## config.mk

```make
export PLATFORM = asap7
export DESIGN_NAME = riscv_store_rmw
export DESIGN_NICKNAME = d
export VERILOG_FILES = /design/src/rtl/riscv_mem_pkg.sv /design/src/rtl/riscv_store_merge.sv /design/src/rtl/riscv_store_rmw.sv
export SDC_FILE = /design/constraint.sdc
export NUM_CORES = 1
export LEC_CHECK = 0
export BUFFER_PORTS_ARGS = -buffer_cell BUFx2_ASAP7_75t_R
export CAP_MARGIN = 0
export CORE_MARGIN = 1
export CORE_UTILIZATION = 59
export CORNER = TC
export CTS_BUF_LIST = BUFx8_ASAP7_75t_R
export CTS_CLUSTER_DIAMETER = 40
export CTS_CLUSTER_SIZE = 30
export DETAILED_ROUTE_END_ITERATION = 6
export GPL_ROUTABILITY_DRIVEN = 0
export PLACE_DENSITY = 0.85
export SLEW_MARGIN = 0
export SYNTH_ARGS = -nofsm -noshare
export SYNTH_HDL_FRONTEND = slang
export SYNTH_SLANG_ARGS = --single-unit
```

## constraint.sdc

```tcl
# times in ps, capacitances in fF
create_clock -name clk -period 630 [get_ports clk]
set_input_delay 126 -clock clk [delete_from_list [all_inputs] [get_ports clk]]
set_output_delay 126 -clock clk [all_outputs]
set_load 5 [all_outputs]
```

## src/rtl/riscv_mem_pkg.sv

```systemverilog
// Shared data-memory definitions: store/load op codes and the store RMW FSM states.
// Used by riscv_store_rmw (option macro STORE_MISALIGN_CHECK_EN) and riscv_store_merge.
package riscv_mem_pkg;

   localparam logic [1:0] ST_SB  = 2'd0;
   localparam logic [1:0] ST_SH  = 2'd1;
   localparam logic [1:0] ST_SW  = 2'd2;
   localparam logic [1:0] ST_ILL = 2'd3;

   localparam logic [2:0] LD_LB  = 3'b000;
   localparam logic [2:0] LD_LH  = 3'b001;
   localparam logic [2:0] LD_LW  = 3'b010;
   localparam logic [2:0] LD_LBU = 3'b100;
   localparam logic [2:0] LD_LHU = 3'b101;

   typedef enum logic [2:0] {
      IDLE,
      READ,
      WAIT,
      WRITE,
      DONE
   } st_state_t;

   function automatic logic misaligned(input logic [1:0] op, input logic [1:0] lane);
      return ((op == ST_SH) && lane[0]) || ((op == ST_SW) && (lane != 2'b00));
   endfunction

endpackage

```

## src/rtl/riscv_store_merge.sv

```systemverilog
// Combinational lane merge for sub-word stores: drops the byte/half of wdata into the
// old memory word at the lane selected by the low address bits.
module riscv_store_merge
   import riscv_mem_pkg::*;
(
   input  logic [31:0] old_word,
   input  logic [31:0] wdata,
   input  logic [1:0]  st_op,
   input  logic [1:0]  lane,
   output logic [31:0] merged
);

   always_comb begin
      merged = old_word;
      case (st_op)
         ST_SB:   merged[{lane, 3'b000} +: 8]     = wdata[7:0];
         // Half lane uses addr[1] only; addr[0] is either rejected or truncated upstream.
         ST_SH:   merged[{lane[1], 4'b0000} +: 16] = wdata[15:0];
         ST_SW:   merged = wdata;
         default: merged = old_word;
      endcase
   end

endmodule

```

## src/rtl/riscv_store_rmw.sv

```systemverilog
// Store unit for a word-wide data memory without byte enables: SB/SH via read-modify-write,
// SW as a direct write. Define STORE_MISALIGN_CHECK_EN to reject misaligned SH/SW.
module riscv_store_rmw
   import riscv_mem_pkg::*;
#(
   parameter int unsigned ADDR_W     = 32,
   parameter int unsigned RD_LATENCY = 1
)
(
   input  logic              clk,
   input  logic              rst,
   input  logic              req_valid,
   output logic              req_ready,
   input  logic [1:0]        st_op,
   input  logic [ADDR_W-1:0] addr,
   input  logic [31:0]       wdata,
   output logic              done,
   output logic              err,
   output logic [ADDR_W-1:0] dm_addr,
   output logic              dm_rd_en,
   input  logic [31:0]       dm_rdata,
   output logic              dm_we,
   output logic [31:0]       dm_wdata
);

   localparam logic [1:0] CNT_INIT = 2'(RD_LATENCY - 1);

   st_state_t   state, state_n;
   logic [1:0]  op_q;
   logic [1:0]  lane_q;
   logic [31:0] wdata_q;
   logic [1:0]  cnt;
   logic        accept;
   logic        reject;
   logic [31:0] merged;

   // req_ready is registered from state_n == IDLE, so it already implies state == IDLE.
   assign accept = req_valid && req_ready;

   always_comb begin
      reject = (st_op == ST_ILL);
`ifdef STORE_MISALIGN_CHECK_EN
      reject = reject || misaligned(st_op, addr[1:0]);
`endif
   end

   always_comb begin
      state_n = state;
      case (state)
         IDLE: begin
            if (accept) begin
               if (reject)              state_n = DONE;
               else if (st_op == ST_SW) state_n = WRITE;
               else                     state_n = READ;
            end
         end
         READ:    state_n = WAIT;
         WAIT:    if (cnt == 2'd0) state_n = WRITE;
         WRITE:   state_n = DONE;
         DONE:    state_n = IDLE;
         default: state_n = IDLE;
      endcase
   end

   riscv_store_merge u_merge (
      .old_word (dm_rdata),
      .wdata    (wdata_q),
      .st_op    (op_q),
      .lane     (lane_q),
      .merged   (merged)
   );

   // Strobes are registered copies of the next-state decode, so at most one is high per cycle.
   always_ff @(posedge clk) begin
      if (rst) begin
         state     <= IDLE;
         req_ready <= 1'b1;
         done      <= 1'b0;
         err       <= 1'b0;
         dm_rd_en  <= 1'b0;
         dm_we     <= 1'b0;
         dm_addr   <= '0;
         dm_wdata  <= '0;
         op_q      <= ST_SB;
         lane_q    <= '0;
         wdata_q   <= '0;
         cnt       <= '0;
      end else begin
         state     <= state_n;
         req_ready <= (state_n == IDLE);
         dm_rd_en  <= (state_n == READ);
         dm_we     <= (state_n == WRITE);
         done      <= (state_n == DONE);
         err       <= accept && reject;

         if (accept) begin
            op_q    <= st_op;
            lane_q  <= addr[1:0];
            wdata_q <= wdata;
            dm_addr <= {addr[ADDR_W-1:2], 2'b00};
            if (!reject && (st_op == ST_SW)) dm_wdata <= wdata;
         end

         if (state == READ)                       cnt <= CNT_INIT;
         else if ((state == WAIT) && (cnt != 2'd0)) cnt <= cnt - 2'd1;

         if ((state == WAIT) && (cnt == 2'd0)) dm_wdata <= merged;
      end
   end

endmodule

```

## asap7_excerpts/config.mk

```make
# From asap7/config.mk (excerpt)
# The design's config.mk overrides what is set with ?=.
export DONT_USE_CELLS          = *x1p*_ASAP7* *xp*_ASAP7*
export DONT_USE_CELLS          += SDF* ICG*
export PLACE_DENSITY ?= 0.60
export MIN_ROUTING_LAYER       ?= M2
export MIN_CLK_ROUTING_LAYER   ?= M4
export MAX_ROUTING_LAYER       ?= M7
```

## asap7_excerpts/tech.lef

```lef
# From asap7/lef/asap7_tech_1x_201209.lef (excerpt)
LAYER M2
  TYPE ROUTING ;
  DIRECTION HORIZONTAL ;
  WIDTH 0.018 ;
  PITCH 0.045 0.036 ;
END M2
LAYER M3
  TYPE ROUTING ;
  DIRECTION VERTICAL ;
  PITCH 0.036 ;
  WIDTH 0.018 ;
END M3
LAYER M4
  TYPE ROUTING ;
  DIRECTION HORIZONTAL ;
  PITCH 0.048 ;
  WIDTH 0.024 ;
END M4
LAYER M5
  TYPE ROUTING ;
  DIRECTION VERTICAL ;
  PITCH 0.048 ;
  WIDTH 0.024 ;
END M5
LAYER M6
  TYPE ROUTING ;
  DIRECTION HORIZONTAL ;
  PITCH 0.064 ;
  WIDTH 0.032 ;
END M6
LAYER M7
  TYPE ROUTING ;
  DIRECTION VERTICAL ;
  PITCH 0.064 ;
  WIDTH 0.032 ;
  TYPE ROUTING ;
  DIRECTION VERTICAL ;
END M7
# From asap7/lef/asap7sc7p5t_28_R_1x_220121a.lef (excerpt)
SITE asap7sc7p5t
  CLASS CORE ;
  SIZE 0.054 BY 0.270 ;
END asap7sc7p5t
```

## asap7_excerpts/setRC.tcl

```tcl
# From asap7/setRC.tcl (excerpt)
# Resistance in kohm and capacitance in fF, per um of wire. Final timing uses extracted values instead.
set_layer_rc -layer M2 -resistance 4.62311E-02 -capacitance 1.84542E-01
set_layer_rc -layer M3 -resistance 3.63251E-02 -capacitance 1.53955E-01
set_layer_rc -layer M4 -resistance 2.03083E-02 -capacitance 1.89434E-01
set_layer_rc -layer M5 -resistance 1.93005E-02 -capacitance 1.71593E-01
set_layer_rc -layer M6 -resistance 1.18619E-02 -capacitance 1.76146E-01
set_layer_rc -layer M7 -resistance 1.25311E-02 -capacitance 1.47030E-01
set_wire_rc -signal -resistance 3.23151E-02 -capacitance 1.73323E-01
set_wire_rc -clock -resistance 5.13971E-02 -capacitance 1.44549E-01
```

## asap7_excerpts/cells.lib

```liberty
/* Parts of the Liberty data used for synthesis and timing (excerpt, values as in the source).
   Cells: for some kinds of gate, the type with the most instances after synthesis (run 1). Some
   cells of the worst setup path after synthesis (run 1) are included. Delay tables are given for
   some arcs of that path, cut to the rows and columns near its slews and loads. Of an arc's
   conditions, only those that set its delay on the path are kept. The other tables are samples, cut
   to their first index points. All files have the units and conditions of the first. Everything
   else is left out. */
/* asap7/lib/NLDM/asap7sc7p5t_AO_RVT_TT_nldm_211120.lib.gz */
library (asap7sc7p5t_AO_RVT_TT_nldm_211120) {
  delay_model : table_lookup;
  capacitive_load_unit (1,ff);
  leakage_power_unit : "1pW";
  time_unit : "1ps";
  voltage_unit : "1V";
  nom_temperature : 25;
  nom_voltage : 0.7;
  operating_conditions (PVT_0P7V_25C) {
    process : 1;
    temperature : 25;
    voltage : 0.7;
  }
  lu_table_template (delay_template_7x7_x1) {
    variable_1 : input_net_transition;
    variable_2 : total_output_net_capacitance;
  }
  cell (AO21x1_ASAP7_75t_R) {
    area : 0.08748;
    pin (Y) {
      direction : output;
      function : "(A1 * A2) + (B)";
      max_capacitance : 46.08;
      timing () {
        related_pin : "A2";
        timing_sense : positive_unate;
        timing_type : combinational;
        cell_rise (delay_template_7x7_x1) {
          index_1 ("5, 10, 20, 40");
          index_2 ("0.72, 1.44");
          values ( \
            "16.8038, 20.1051", \
            "18.3292, 21.6238", \
            "21.2231, 24.5057", \
            "25.2341, 28.6033" \
          );
        }
      }
    }
    pin (A1) {
      direction : input;
      capacitance : 0.556025;
    }
    pin (A2) {
      direction : input;
      capacitance : 0.57002;
    }
    pin (B) {
      direction : input;
      capacitance : 0.570737;
    }
  }
}
/* asap7/lib/NLDM/asap7sc7p5t_INVBUF_RVT_TT_nldm_220122.lib.gz */
library (asap7sc7p5t_INVBUF_RVT_TT_nldm_211120) {
  lu_table_template (delay_template_7x7_x1) {
    variable_1 : input_net_transition;
    variable_2 : total_output_net_capacitance;
  }
  cell (BUFx3_ASAP7_75t_R) {
    area : 0.08748;
    pin (Y) {
      direction : output;
      function : "A";
      max_capacitance : 92.16;
      timing () {
        related_pin : "A";
        timing_sense : positive_unate;
        timing_type : combinational;
        cell_fall (delay_template_7x7_x1) {
          index_1 ("10, 20, 40");
          index_2 ("5.76, 11.52");
          values ( \
            "24.3236, 30.9962", \
            "27.9728, 34.4761", \
            "34.4179, 41.1153" \
          );
        }
      }
    }
    pin (A) {
      direction : input;
      capacitance : 0.62959;
    }
  }
  cell (INVx1_ASAP7_75t_R) {
    area : 0.04374;
    leakage_power () {
      value : 51.1588;
    }
    pin (Y) {
      direction : output;
      function : "!A";
      max_capacitance : 46.08;
    }
    pin (A) {
      direction : input;
      capacitance : 0.619928;
    }
  }
  cell (INVx2_ASAP7_75t_R) {
    area : 0.05832;
    pin (Y) {
      direction : output;
      function : "!A";
      max_capacitance : 92.16;
      timing () {
        related_pin : "A";
        timing_sense : negative_unate;
        timing_type : combinational;
        cell_fall (delay_template_7x7_x1) {
          index_1 ("5, 10, 20");
          index_2 ("2.88, 5.76, 11.52");
          values ( \
            "8.12161, 12.8499, 22.1735", \
            "9.83937, 14.5092, 23.8839", \
            "12.9774, 18.1067, 27.4291" \
          );
        }
      }
    }
    pin (A) {
      direction : input;
      capacitance : 1.19281;
    }
  }
}
/* asap7/lib/NLDM/asap7sc7p5t_OA_RVT_TT_nldm_211120.lib.gz */
library (asap7sc7p5t_OA_RVT_TT_nldm_211120) {
  lu_table_template (delay_template_7x7_x1) {
    variable_1 : input_net_transition;
    variable_2 : total_output_net_capacitance;
  }
  power_lut_template (power_template_7x7_x1) {
    variable_1 : input_transition_time;
    variable_2 : total_output_net_capacitance;
  }
  cell (OA211x2_ASAP7_75t_R) {
    area : 0.11664;
    leakage_power () {
      value : 158.446;
    }
    pin (Y) {
      direction : output;
      function : "(A1 * B * C) + (A2 * B * C)";
      max_capacitance : 92.16;
      timing () {
        related_pin : "C";
        timing_sense : positive_unate;
        timing_type : combinational;
        when : "(A1 * !A2 * B)";
        cell_rise (delay_template_7x7_x1) {
          index_1 ("5, 10");
          index_2 ("1.44, 2.88");
          values ( \
            "27.2437, 31.3882", \
            "28.2983, 32.4518" \
          );
        }
      }
      internal_power () {
        related_pin : "C";
        when : "(!A1 * A2 * B)";
        rise_power (power_template_7x7_x1) {
          index_1 ("5, 10, 20");
          index_2 ("1.44, 2.88");
          values ( \
            "0.182451, 0.188444", \
            "0.18054, 0.186668", \
            "0.179179, 0.184837" \
          );
        }
      }
    }
    pin (A1) {
      direction : input;
      capacitance : 0.488092;
    }
    pin (A2) {
      direction : input;
      capacitance : 0.516908;
    }
    pin (B) {
      direction : input;
      capacitance : 0.393812;
    }
    pin (C) {
      direction : input;
      capacitance : 0.404454;
    }
  }
}
/* asap7/lib/NLDM/asap7sc7p5t_SEQ_RVT_TT_nldm_220123.lib */
library (asap7sc7p5t_SEQ_RVT_TT_nldm_220123) {
  power_lut_template (passive_power_template_7x1) {
    variable_1 : input_transition_time;
  }
  cell (DFFHQNx1_ASAP7_75t_R) {
    area : 0.2916;
    leakage_power () {
      value : 229.737;
    }
    pin (QN) {
      direction : output;
      function : "IQN";
      max_capacitance : 46.08;
    }
    pin (CLK) {
      direction : input;
      capacitance : 0.474736;
      internal_power () {
        when : "(!D * !QN)";
        fall_power (passive_power_template_7x1) {
          index_1 ("5, 10");
          values ( \
            "0.573837, 0.570405" \
          );
        }
      }
    }
    pin (D) {
      direction : input;
      capacitance : 0.558822;
    }
    ff (IQN,IQNN) {
      clocked_on : "CLK";
      next_state : "!D";
    }
  }
}
/* asap7/lib/NLDM/asap7sc7p5t_SIMPLE_RVT_TT_nldm_211120.lib.gz */
library (asap7sc7p5t_SIMPLE_RVT_TT_nldm_211120) {
  lu_table_template (delay_template_7x7_x1) {
    variable_1 : input_net_transition;
    variable_2 : total_output_net_capacitance;
  }
  cell (NAND2x1_ASAP7_75t_R) {
    area : 0.08748;
    leakage_power () {
      value : 91.2355;
    }
    pin (Y) {
      direction : output;
      function : "(!A) + (!B)";
      max_capacitance : 46.08;
      timing () {
        related_pin : "B";
        timing_sense : negative_unate;
        timing_type : combinational;
        cell_rise (delay_template_7x7_x1) {
          index_1 ("20, 40");
          index_2 ("0.72, 1.44");
          values ( \
            "13.3084, 16.7799", \
            "17.7759, 22.5123" \
          );
        }
      }
    }
    pin (A) {
      direction : input;
      capacitance : 0.990183;
    }
    pin (B) {
      direction : input;
      capacitance : 0.990331;
    }
  }
  cell (OR3x1_ASAP7_75t_R) {
    area : 0.08748;
    leakage_power () {
      value : 98.7865;
    }
    pin (Y) {
      direction : output;
      function : "(A) + (B) + (C)";
      max_capacitance : 46.08;
    }
    pin (A) {
      direction : input;
      capacitance : 0.591509;
    }
    pin (B) {
      direction : input;
      capacitance : 0.553062;
    }
    pin (C) {
      direction : input;
      capacitance : 0.553348;
    }
  }
  cell (OR4x2_ASAP7_75t_R) {
    area : 0.11664;
    pin (Y) {
      direction : output;
      function : "(A) + (B) + (C) + (D)";
      max_capacitance : 92.16;
      timing () {
        related_pin : "D";
        timing_sense : positive_unate;
        timing_type : combinational;
        cell_fall (delay_template_7x7_x1) {
          index_1 ("10, 20, 40");
          index_2 ("2.88, 5.76");
          values ( \
            "51.2015, 58.6112", \
            "53.0483, 60.4721", \
            "56.423, 63.8221" \
          );
        }
      }
    }
    pin (A) {
      direction : input;
      capacitance : 0.594252;
    }
    pin (B) {
      direction : input;
      capacitance : 0.551577;
    }
    pin (C) {
      direction : input;
      capacitance : 0.548324;
    }
    pin (D) {
      direction : input;
      capacitance : 0.565738;
    }
  }
}
```

=== Word level (Yosys, flattened, before mapping) ===
Index checks and enable logic that the tools add are counted.
W data, S select, Z words.

* Shift-type cells: 4
* Equal/unequal tests: 10
* Add/subtract/negate cells: 3
* Reduce and logical (&&, ||, !) cells: 15
* Mux-type cells: 11

{| class="wikitable"
|+ Operators with widths
! kind !! count
|-
| $mux W32 || 3
|-
| $pmux W32 S3 || 1
|-
| $bwmux W32 || 2
|-
| $shift A16 B7 Y32 const A || 1
|-
| $shift A8 B7 Y32 const A || 1
|-
| $shiftx A16 B7 Y32 || 1
|-
| $shiftx A8 B7 Y32 || 1
|-
| $neg A5 Y7 || 2
|-
| $pmux W3 S4 || 1
|-
| $eq A3 B2 Y1 const B || 3
|-
| $mux W3 || 3
|-
| $eq A2 B2 Y1 const B || 3
|-
| $eq A3 B1 Y1 const B || 2
|-
| $logic_not A3 Y1 || 2
|-
| $reduce_bool A2 Y1 || 3
|-
| $logic_and A1 B1 Y1 || 5
|-
| $logic_not A2 Y1 || 2
|-
| $eq A3 B3 Y1 const B || 1
|-
| $eq A2 B1 Y1 const B || 1
|-
| $mux W2 || 1
|-
| $reduce_and A2 Y1 || 1
|-
| $reduce_or A2 Y1 || 1
|-
| $sub A2 B1 Y2 const B || 1
|-
| $logic_not A1 Y1 || 1
|}

* Output and inout port bits: 69
* Bits in registers: 108

=== Logic depth before layout (Yosys ltp) ===
Gate-level depths: netlist (run 1).

* Depth in word-level cells: 6
* Mapped depth: 8
* Depth with buffers taken out: 5

=== By module ===
From an unflattened synthesis (run 1), not the netlist that was laid out.

* Cells, all modules: 710
* Area, all modules: 84.928 um^2

{| class="wikitable"
|+ By module, submodules not included
! module !! times used !! area an instance (um^2) !! cells each !! sequential area each (um^2)
|-
| riscv_store_rmw || 1 || 69.488 || 557 || 31.201
|-
| riscv_store_merge || 1 || 15.440 || 153 || 0.000
|}

=== Worst setup path before layout (run 1) ===
OpenSTA, ideal clock, no wires.

* Path kind: input to register
* Start point: input port req_valid
* End point: register dm_wdata[10]
* Setup slack: 327.7 ps
* Library setup time: 20.1 ps
* Path buffers: 1
* Data arrival time: 282.2 ps
* Stages on the path: 6
* Path through: INVx2 -> OR4x2 -> BUFx3 -> NAND2x1 -> AO21x1 -> OA211x2

* Cells in the longest elaborated chain, start to end: 3

{| class="wikitable"
|+ Ends and longest elaborated chain
! what !! line !! RTL
|-
| start: declaration || riscv_store_rmw.sv:12 || <nowiki>input logic req_valid,</nowiki>
|-
| $logic_and A1 B1 Y1 || riscv_store_rmw.sv:38 || <nowiki>assign accept = req_valid && req_ready;</nowiki>
|-
| $reduce_bool A2 Y1 (no line) || n/a ||
|-
| $reduce_and A2 Y1 (no line) || n/a ||
|-
| end signal: assignment || riscv_store_rmw.sv:101 || <nowiki>if (!reject && (st_op == ST_SW)) dm_wdata <= wdata;</nowiki>
|-
| end signal: assignment || riscv_store_rmw.sv:107 || <nowiki>if ((state == WAIT) && (cnt == 2'd0)) dm_wdata <= merged;</nowiki>
|-
| end: declaration || riscv_store_rmw.sv:23 || <nowiki>output logic [31:0] dm_wdata</nowiki>
|}

No other way between the ends.
A chain may end at the register's enable or synchronous reset.

=== Final worst setup path (run 1) ===
* Start point: register req_ready
* End point: register wdata_q[17]

* Cells in the longest elaborated chain, start to end: 1

{| class="wikitable"
|+ Ends and longest elaborated chain
! what !! line !! RTL
|-
| start: declaration || riscv_store_rmw.sv:13 || <nowiki>output logic req_ready,</nowiki>
|-
| start signal: assignment || riscv_store_rmw.sv:90 || <nowiki>req_ready <= (state_n == IDLE);</nowiki>
|-
| $logic_and A1 B1 Y1 || riscv_store_rmw.sv:38 ||
|-
| end signal: assignment || riscv_store_rmw.sv:99 || <nowiki>wdata_q <= wdata;</nowiki>
|-
| end: declaration || riscv_store_rmw.sv:31 || <nowiki>logic [31:0] wdata_q;</nowiki>
|}

No other way between the ends.

=== Cells and area after synthesis (run 1), for the excerpt's cell types ===
{| class="wikitable"
|+ Instances and area
! library cell !! count !! total area (um^2)
|-
| DFFHQNx1 || 107 || 31.201
|-
| OA211x2 || 97 || 11.314
|-
| INVx1 || 87 || 3.805
|-
| NAND2x1 || 56 || 4.899
|-
| OR3x1 || 46 || 4.024
|-
| AO21x1 || 35 || 3.062
|-
| BUFx3 || 10 || 0.875
|-
| INVx2 || 3 || 0.175
|-
| OR4x2 || 1 || 0.117
|-
| types not in the excerpt (26) || 185 || 19.756
|-
| all cells || 627 || 79.228
|}

=== Cell delays on the worst setup path before layout (run 1) ===
OpenSTA, ideal clock, no wires.

* Path kind: input to register
* Arrival at the input port: 126.0 ps

{| class="wikitable"
|+ Arcs
! library cell !! timing arc !! edges !! input slew (ps) !! fanout !! load (fF) !! arc delay (ps) !! arrival at the output (ps)
|-
| INVx2 || A to Y || rise to fall || 0.0 || 8 || 4.38 || 8.9 || 134.9
|-
| OR4x2 || D to Y || fall to fall || 15.4 || 6 || 4.02 || 55.1 || 190.0
|-
| BUFx3 || A to Y || fall to fall || 26.6 || 10 || 9.43 || 34.3 || 224.3
|-
| NAND2x1 || B to Y || fall to rise || 25.7 || 1 || 0.57 || 13.8 || 238.1
|-
| AO21x1 || A2 to Y || rise to rise || 16.1 || 1 || 0.40 || 18.7 || 256.8
|-
| OA211x2 || C to Y || rise to rise || 8.5 || 1 || 0.56 || 25.4 || 282.2
|}

* Data arrival time: 282.2 ps
* Required time: 609.9 ps
* Setup slack: 327.7 ps

==> out/results.tsv, run 1 <==
stage	metric	value	unit
synth	Netlist cell types	35	
pwr	Comb pwr share	40.7	%
final_layout	Finished Layout Cells	842	
setup_path	CP startpoint kind	flip-flop	
status	status	finished clean	
setup_path	CP Class	flip-flop to flip-flop	
clock_network	Num Clock Sinks	107	
final_layout	nets	855	
placement	placed cells	827	
setup_path	CP max-delay cell	BUFx3	
route	Vias/cell	7.59	
synth	most common flop cell mapped by yosys	DFFHQNx1	
placement	IO buf count	167	
pwr	total leakage power	0.0797	uW
global_route	first-pass GRT wire length	2.83	mm
global_route	Overflow after GRT	0	
placement	Post-DP HPWL	1.31	mm
timing	clk_skew	4.09	ps
pwr	switch share	36.4	%
final_layout	Area Growth Syn to Fin	16.0	%
setup_path	crit path DAT	429	ps
final_layout	fill count	656	
floorplan	die outline height	13.6	um
synth	Cells after Synth	627	
setup_path	worst-path cell chain	BUFx3, INVx3, NAND2x1, BUFx3, OA211x2	
timing	Slew HR	21.7	%
setup_path	Crit. End Element	flip-flop	
setup_path	Largest delay share family, worst path	buffers and inverters	
timing	final setup vio count	0	
route	drt wl/cell	2.16	um
route	1st-iter DRT viols	176	
route	DRT Pass-1 Iters	4	
timing	post-route setup TNS	0	ps
clock_network	post-CTS setup buffer count	0	
setup_path	worst path required time	673	ps
job	Max-cap violations	0	
clock_network	Inserted Clock Buffers	9	
clock_network	Worst-path clk slew	19	ps
clock_network	Worst-Skew Late Latency	57	ps
route	antenna viol nets, final	0	
synth	Seq cells post-synth	107	
clock_network	hold_buf cts	0	
setup_path	Most Frequent Cell on Critical Path	BUFx3	
timing	Final Hold Viols	0	
global_route	vias in the first global route	5959	
setup_path	Crit Path Max Fanout	46	
timing	Fmax achieved	2590	MHz
floorplan	CORE AREA	131	sq um
floorplan	die area	185	sq um
clock_network	CTS HTree Levels	3	
clock_network	post_cts resized	0	
clock_network	CTS tree	built	
timing	final worst-path cycle share	61.2	%
pwr	Clock Power Share	17.6	%
floorplan	# IOs	170	
final_layout	register area	31.2	sq um
final_layout	area of the multi-input gates	39.2	sq um
pwr	Internal	456	uW
route	via count	6388	
timing	Tmin final	386	ps
pwr	Seq pwr share	41.7	%
final_layout	share of cells above drive strength 1	46.8	%
synth	Synth warnings	1	
pwr	pwr/cell area	7800	nW/um^2
clock_network	CTS root buffer	BUFx8	
timing	final slew viol count	0	
floorplan	initial core utilization	60.5	%
placement	placed cell area	89.7	sq um
hold_path	Worst Hold Class	flip-flop to flip-flop	
timing	slew of the pin with the lowest slew margin	251	ps
synth	Synth async-reset ratio	0	%
clock_network	Longest Clk Path Bufs	2	
route	Post-Route WL	1.82	mm
pwr	Switch Pwr	261	uW
timing	RSZ-0062 raised after global routing	false	
route	residual DRC count	0	
final_layout	antenna cells	0	
final_layout	post-layout instance area	91.9	sq um
setup_path	WP buf/inv	3	
pwr	Peak VDD IR	2560	uV
global_route	largest net degree at the start of global routing	64	
floorplan	Die W	13.6	um
floorplan	row cnt	42	
synth	average cell area after synthesis	0.126	sq um
synth	Mapped Area	79.2	sq um
global_route	all-layer global routing usage	12.0	%
synth	post-synthesis sequential area ratio	39.4	%
setup_path	max incr delay on CP	88	ps
## registers in the layout, indices dropped and copies added (netlist names)
name / cells
op_q: 2
state: 2
wdata_q: 32
lane_q: 2
err: 1
dm_rd_en: 1
dm_addr: 30
dm_we: 1
dm_wdata: 32
req_ready: 1
done: 1
cnt: 2
## area by class of cell
| cell class | count | area share [%] |
|---|---|---|
| clock buffers | 11 | 2.09 |
| clock inverters | 4 | 0.238 |
| inverters | 92 | 4.52 |
| multi-input cells | 370 | 42.7 |
| flip-flops and latches | 107 | 34.0 |
| well taps | 84 | 2.67 |
| tie cells | 2 | 0.0952 |
| repair buffers | 172 | 13.7 |
## cell usage in the layout, fill, tap and decap left out, drive strengths merged
cell / instances
AO211: 1
AO221: 2
TIELO: 2
AOI221: 4
NOR2: 5
OAI22: 9
AND3: 10
OAI21: 18
OR5: 1
NAND2: 56
OR2: 25
AND5: 1
OA211: 97
OA222: 5
OR3: 46
INV: 96
AOI211: 9
AOI21: 3
OA22: 1
AND4: 2
AND2: 6
NOR3: 1
BUF: 183
AO21: 35
OA21: 26
DFFHQN: 107
OR4: 7
## synth_stat cells, types with 4 or more instances
master    count  area share, %
AND2x2        6           0.66
AND3x1       10            1.1
AO21x1       35            3.9
AOI211x1      9            2.0
AOI221x1      4            1.0
BUFx2        42            3.9
BUFx3        10            1.1
DFFHQNx1    107             39
INVx1        87            4.8
NAND2x1      56            6.2
NOR2x1        4           0.44
OA211x2      97             14
OA21x2       26            3.3
OA222x2       5            1.1
OAI21x1      18            2.6
OAI22x1       9            1.7
OR2x2        25            2.8
OR3x1        46            5.1
OR4x1         6           0.77
## power by group through the flow
stage	Clock [uW]	Combinational [uW]	Sequential [uW]
detailed placement	0	290	307
global placement	0	286	306
floorplan	0	247	298
global route	133	304	301
CTS	127	291	299
finish	126	292	299
## metrics by stage
| stage | power, uW | setup slack (ps) | util (%) | hold WS (ps) |
|---|---|---|---|---|
| 2_1_floorplan | 545 | 328 | - | 72.5 |
| 3_5_place_dp | 596 | 213 | 68.5 | 74.7 |
| 5_1_grt | 738 | 233 | 70.1 | 77.8 |
| 3_3_place_gp | 592 | 218 | 68.5 | 73.5 |
| 4_1_cts | 717 | 257 | 70.1 | 74.9 |
| 6_report | 717 | 244 | 70.1 | 75.4 |
## worst reg2reg max path: cells and delay by family, from the launching register on
| kind | cells | stage delay, ps |
|---|---|---|
| buffers and inverters | 3 | 169 |
| and+or+nand+nor | 1 | 82 |
| AOI/OAI and AO/OA | 1 | 71 |
| DFF | 1 | 51 |
## worst paths after layout
| kind | endpoint | depth (start not counted) | slack (ps) | start |
|---|---|---|---|---|
| setup reg to reg | wdata_q[17] | 5 | 244 | req_ready |
| hold / removal | dm_wdata[25] | 3 | 75 | dm_wdata[25] |
| hold reg to reg | dm_wdata[25] | 3 | 75 | dm_wdata[25] |
| setup / recovery | wdata_q[17] | 5 | 244 | req_ready |
## metal layers
metal	global-route usage, %	wire length [um]	vias up
M1	-	-	2420
M2	26.4	633	3332
M3	22.2	808	546
M4	6.94	290	90
M5	3.72	83	0
M6	0	0	0
M7	0	0	-
## cells by family (layout without fill, tap and decap cells)
kind of cell | after synthesis | count (layout) | share of synthesized area, %
AOI/OAI and AO/OA | 210 | 210 | 31.2
and+or+nand+nor | 160 | 160 | 18.3
buffers and inverters | 149 | 279 | 11.0
DFF | 107 | 107 | 39.4
other | 1 | 2 | 0.0552
(Power assumes the default switching activity.)
==> run 2: changes to the inputs <==
CORE_UTILIZATION = 55   (was 59)
PLACE_DENSITY = 0.8   (was 0.85)
clock period = 380 ps   (was 630 ps; I/O delays follow)
==> run 2 against run 1 <==
  * Register-to-register slack got worse by 170 ps
  * Hold slack got worse by 22 ps
  * Clock power increased by 65%
  * Utilization fell by 4.6 points
  * Highest routed layer unchanged
  * Clock skew shrank 0.13 ps
  * Die area rose by 6.2%
  * Critical path type unchanged
  * Cell count grew 1.4%
  * Non-clock buffer count grew 7
  * Via count down 0.85%
==> out/results.tsv, run 2 (same netlist as run 1, synthesis figures left out) <==
stage	metric	value	unit
status	status	finished clean	
floorplan	Die W	14.0	um
pwr	total power	1190	uW
clock_network	post-CTS setup buffer count	0	
timing	Tmin final	307	ps
final_layout	commonest non-fill, non-tap cell in the layout	BUFx2	
final_layout	largest registers	dm_wdata (32), wdata_q (32), dm_addr (30)	
floorplan	CORE AREA	142	sq um
floorplan	die area	196	sq um
global_route	vias in the first global route	5851	
clock_network	Inserted Clock Buffers	9	
global_route	largest net degree at the start of global routing	45	
timing	setup ws final	72.9	ps
setup_path	reg2reg setup slack	73	ps
final_layout	nets	862	
timing	post-route setup TNS	0	ps
route	antenna viol nets, final	0	
clock_network	CTS HTree Levels	3	
route	M3 wire len	799	um
timing	final slew viol count	0	
setup_path	CP startpoint kind	flip-flop	
hold_path	hold_sp	wdata[28]	
clock_network	post_cts resized	0	
timing	RSZ-0062 raised after global routing	false	
route	M2 wire length	643	um
clock_network	hold_buf cts	0	
timing	final setup vio count	0	
final_layout	Final Util	65.5	%
final_layout	Area Growth Syn to Fin	17.2	%
route	M4 Wirelength	267	um
placement	IO buf count	167	
floorplan	row cnt	44	
clock_network	CTS tree	built	
setup_path	CP Class	flip-flop to flip-flop	
final_layout	share of cells above drive strength 1	47.3	%
route	DRT Pass-1 Iters	4	
setup_path	Crit. End Element	flip-flop	
timing	Fmax achieved	3260	MHz
timing	Final Hold Viols	0	
floorplan	initial core utilization	55.9	%
pwr	Peak VDD IR	4080	uV
clock_network	Worst-Skew Late Latency	56	ps
global_route	Overflow after GRT	0	
route	Top Metal Used	M5	
clock_network	Num Clock Sinks	107	
setup_path	FF-to-FF path depth	5	
timing	slew of the pin with the lowest slew margin	141	ps
final_layout	Finished Layout Cells	854	
global_route	all-layer global routing usage	11.0	%
hold_path	worst hold path depth	2	
job	Max-cap violations	0	
route	drt wl/cell	2.10	um
placement	Place WS	64.0	ps
route	residual DRC count	0	
final_layout	commonest cells after routing, fill and taps aside	167 x BUFx2, 107 x DFFHQNx1, 97 x OA211x2	
placement	placed cells	838	
setup_path	Crit Path Max Fanout	36	
hold_path	Worst Hold Class	primary input to flip-flop	
pwr	total leakage power	0.0810	uW
route	1st-iter DRT viols	138	
clock_network	Worst-path clk slew	19	ps
route	via count	6334	
setup_path	worst path required time	430	ps
final_layout	antenna cells	0	
timing	Slew HR	55.9	%
route	Vias/cell	7.42	
clock_network	Longest Clk Path Bufs	2	
floorplan	# IOs	170	
global_route	first-pass GRT wire length	2.80	mm
setup_path	crit path DAT	357	ps
timing	clk_skew	3.96	ps
setup_path	worst reg2reg endpoint	dm_wdata[24]	
route	Post-Route WL	1.79	mm
pwr	pwr/cell area	12800	nW/um^2
clock_network	CTS root buffer	BUFx8	
placement	Post-DP HPWL	1.31	mm
setup_path	worst reg2reg path startpoint	state[1]	
hold_path	hold endpoint	wdata_q[28]	
timing	final worst-path cycle share	80.8	%
floorplan	die outline height	14.0	um
final_layout	fill count	721	
run 2: layout make-up:
class                   count  area [sq um]  area share [%]
flip-flops and latches    107          31.2            33.6
repair buffers            179          13.4            14.4
inverters                  92          4.16            4.48
tie cells                   2        0.0875          0.0943
clock buffers              11          1.92            2.07
well taps                  88          2.57            2.76
clock inverters             5         0.248           0.267
multi-input cells         370          39.2            42.3
run 2: how the worst max path moves through the flow:
stage,endpoint,from
2_1_floorplan,dm_wdata[10],req_valid
3_3_place_gp,dm_wdata[9],req_valid
3_5_place_dp,dm_wdata[8],req_valid
4_1_cts,dm_wdata[24],state[1]
5_1_grt,dm_wdata[26],state[1]
6_report,dm_wdata[24],state[1]
run 2: where the power goes:
part	leakage, uW	internal (uW)	switching [uW]
Combinational	0.0541	211	272
Clock	0.00281	101	107
Sequential	0.0241	445	51.8
run 2: per-stage QoR:
stage / hold slack, ps / area (sq um)
2_1_floorplan: 72.5 / 79.3
3_3_place_gp: 74.6 / 90.6
3_5_place_dp: 75.3 / 90.6
4_1_cts: 51.4 / 92.8
5_1_grt: 50.4 / 92.8
6_report: 53.2 / 92.8
run 2: critical path: stages (launching register included):
cell      delay (ps)
DFFHQNx1          74
INVx1             28
AND5x2           100
OAI21x1           25
AO221x1           34
OA211x2           35
run 2: metal layers:
layer  track usage (%)  up-vias
M1                   -     2435
M2                24.8     3315
M3                20.4      498
M4                5.16       86
M5                3.84        0
M6                   0        0
M7                   0        -
==> run 3: changes to the inputs <==
ABC_AREA = 1   (was default)
CORE_UTILIZATION = 56   (was 55)
clock period = 300 ps   (was 380 ps; I/O delays follow)
==> run 3 against run 2 <==
  * Critical endpoint is now dm_wdata[9]
  * Hold slack lost 27 ps
  * Total power grew 51%
  * Fmax grew 10%
  * Sequential power grew 33%
  * Largest cell class unchanged
  * Sequential cell count is the same
==> out/results.tsv, run 3 <==
stage	metric	value	unit
setup_path	Worst Setup SP	state[0]	
synth	top post-synthesis cells by area	DFFHQNx1 35%, OA21x2 12%, OAI21x1 8.1%	
pwr	total leakage power	0.0888	uW
route	1st-iter DRT viols	130	
clock_network	hold_buf cts	0	
route	Post-Route WL	1.92	mm
timing	Slew HR	57.5	%
setup_path	max incr delay on CP	72	ps
setup_path	Crit Path Max Fanout	20	
setup_path	crit path to	dm_wdata[9]	
global_route	first-pass GRT wire length	3.09	mm
timing	post-route setup TNS	0	ps
setup_path	reg2reg setup slack	22	ps
timing	slew of the pin with the lowest slew margin	136	ps
floorplan	CORE AREA	156	sq um
placement	Place WS	18.8	ps
clock_network	Longest Clk Path Bufs	2	
timing	Tmin final	278	ps
final_layout	Area Growth Syn to Fin	17.4	%
setup_path	Crit. End Element	flip-flop	
hold_path	Worst Hold Class	primary input to flip-flop	
job	Max-cap violations	0	
setup_path	Largest delay share family, worst path	simple AND/OR/NAND/NOR gates	
synth	Seq cells post-synth	107	
setup_path	CP max-delay cell	DFFHQNx1	
pwr	Peak VDD IR	5060	uV
global_route	Overflow after GRT	0	
setup_path	WP buf/inv	1	
floorplan	die area	212	sq um
setup_path	worst-path cell chain	NAND2x2, NOR2x2, NAND2x2, BUFx6f, NOR2x1, NAND2x1, OAI21x1, AOI21x1	
route	via count	6754	
route	M3 wire len	903	um
setup_path	stages on the worst setup path	8	
setup_path	worst reg2reg endpoint	dm_wdata[9]	
synth	post-synth top area share	35.3	%
setup_path	crit path DAT	319	ps
final_layout	antenna cells	0	
setup_path	CP Class	flip-flop to flip-flop	
timing	Fmax achieved	3590	MHz
placement	Post-DP HPWL	1.48	mm
placement	placed cells	982	
setup_path	Most Frequent Cell on Critical Path	NAND2x2	
clock_network	post_cts resized	0	
final_layout	Finished Layout Cells	998	
timing	setup ws final	21.5	ps
timing	final worst-path cycle share	92.8	%
timing	RSZ-0062 raised after global routing	false	
synth	Synth async-reset ratio	0	%
route	M2 wire length	723	um
status	status	finished clean	
clock_network	post-CTS setup buffer count	0	
route	drt wl/cell	1.93	um
global_route	all-layer global routing usage	11.2	%
timing	final slew viol count	0	
setup_path	FF-to-FF path depth	8	
floorplan	# IOs	170	
synth	Cells after Synth	749	
synth	top-count cell post-synth	INVx1	
clock_network	CTS HTree Levels	3	
final_layout	Final Util	66.6	%
route	M4 Wirelength	217	um
synth	most common flop cell mapped by yosys	DFFHQNx1	
final_layout	commonest non-fill, non-tap cell in the layout	BUFx2	
timing	Final Hold Viols	0	
placement	IO buf count	167	
global_route	vias in the first global route	6685	
final_layout	largest registers	dm_wdata (32), wdata_q (32), dm_addr (30)	
final_layout	nets	1002	
clock_network	Worst-path clk slew	20	ps
synth	Synth warnings	1	
timing	hold_ws	25.8	ps
timing	final setup vio count	0	
clock_network	Inserted Clock Buffers	9	
setup_path	worst path required time	341	ps
final_layout	share of cells above drive strength 1	40.0	%
synth	Netlist cell types	27	
clock_network	Num Clock Sinks	107	
synth	average cell area after synthesis	0.118	sq um
floorplan	initial core utilization	56.7	%
synth	Post-synth top cells	129 x INVx1, 108 x OA21x2, 107 x DFFHQNx1, 61 x OAI21x1	
route	DRT Pass-1 Iters	3	
synth	post-synthesis sequential area ratio	35.3	%
pwr	pwr/cell area	17300	nW/um^2
floorplan	row cnt	46	
clock_network	Worst-Skew Late Latency	56	ps
floorplan	Die W	14.6	um
timing	clk_skew	3.84	ps
clock_network	CTS tree	built	
floorplan	die outline height	14.6	um
route	antenna viol nets, final	0	
route	Vias/cell	6.77	
synth	Synth area leader	DFFHQNx1	
synth	Mapped Area	88.3	sq um
route	residual DRC count	0	
setup_path	worst reg2reg path startpoint	state[0]	
final_layout	commonest cells after routing, fill and taps aside	167 x BUFx2, 132 x INVx1, 108 x OA21x2	
global_route	largest net degree at the start of global routing	56	
setup_path	CP startpoint kind	flip-flop	
clock_network	CTS root buffer	BUFx8	
## run 3: worst min-delay path by stage
stage / start / end / slack [ps] / depth (start not counted)
CTS: st_op[0] / err / 24 / 2
global placement: cnt[1] / cnt[1] / 61 / 2
detailed placement: cnt[1] / cnt[1] / 63 / 2
global route: st_op[0] / err / 24 / 2
floorplan: cnt[1] / cnt[1] / 60 / 2
finish: st_op[0] / err / 26 / 2
## run 3: kinds of logic after synthesis
kind of cell / synth area share [%]
other: 0.0496
buffers and inverters: 11.0
AND/OR/NAND/NOR: 19.3
AO/OA/AOI/OAI: 34.3
flip-flops: 35.3
## run 3: power by group
part / switching (uW) / internal, uW / total (uW)
clock network: 137 / 129 / 266
registers: 65.1 / 593 / 659
logic: 529 / 334 / 864
## run 3: cell type report
type | count | area [sq um]
Clock buffer | 11 | 1.92
Clock inverter | 5 | 0.262
Fill cell | 836 | 52.0
Inverter | 133 | 5.95
Multi-Input combinational cell | 461 | 47.3
Sequential cell | 107 | 31.2
Tap cell | 92 | 2.68
Tie cell | 2 | 0.0875
Timing Repair Buffer | 187 | 14.2
## run 3: layer usage
layer | up-vias | global-route usage [%] | part of all wire (%)
M7 | - | 0 | 0
M3 | 394 | 22.5 | 47
M5 | 2 | 3.58 | 4.2
M2 | 3554 | 23.8 | 38
M1 | 2703 | - | -
M4 | 101 | 4.88 | 11
M6 | 0 | 0 | 0
## run 3: metrics by stage
step	power (uW)	instance area, sq um
floorplan	1380	88.3
global placement	1530	101
detailed placement	1540	101
CTS	1790	104
global route	1850	104
finish	1790	104
## run 3: worst reg2reg max path: stages, from the launching register on
cell and delay, ps:
DFFHQNx1 72, NAND2x2 26, NOR2x2 26, NAND2x2 33, BUFx6f 37, NOR2x1 29
NAND2x1 15, OAI21x1 12, AOI21x1 13
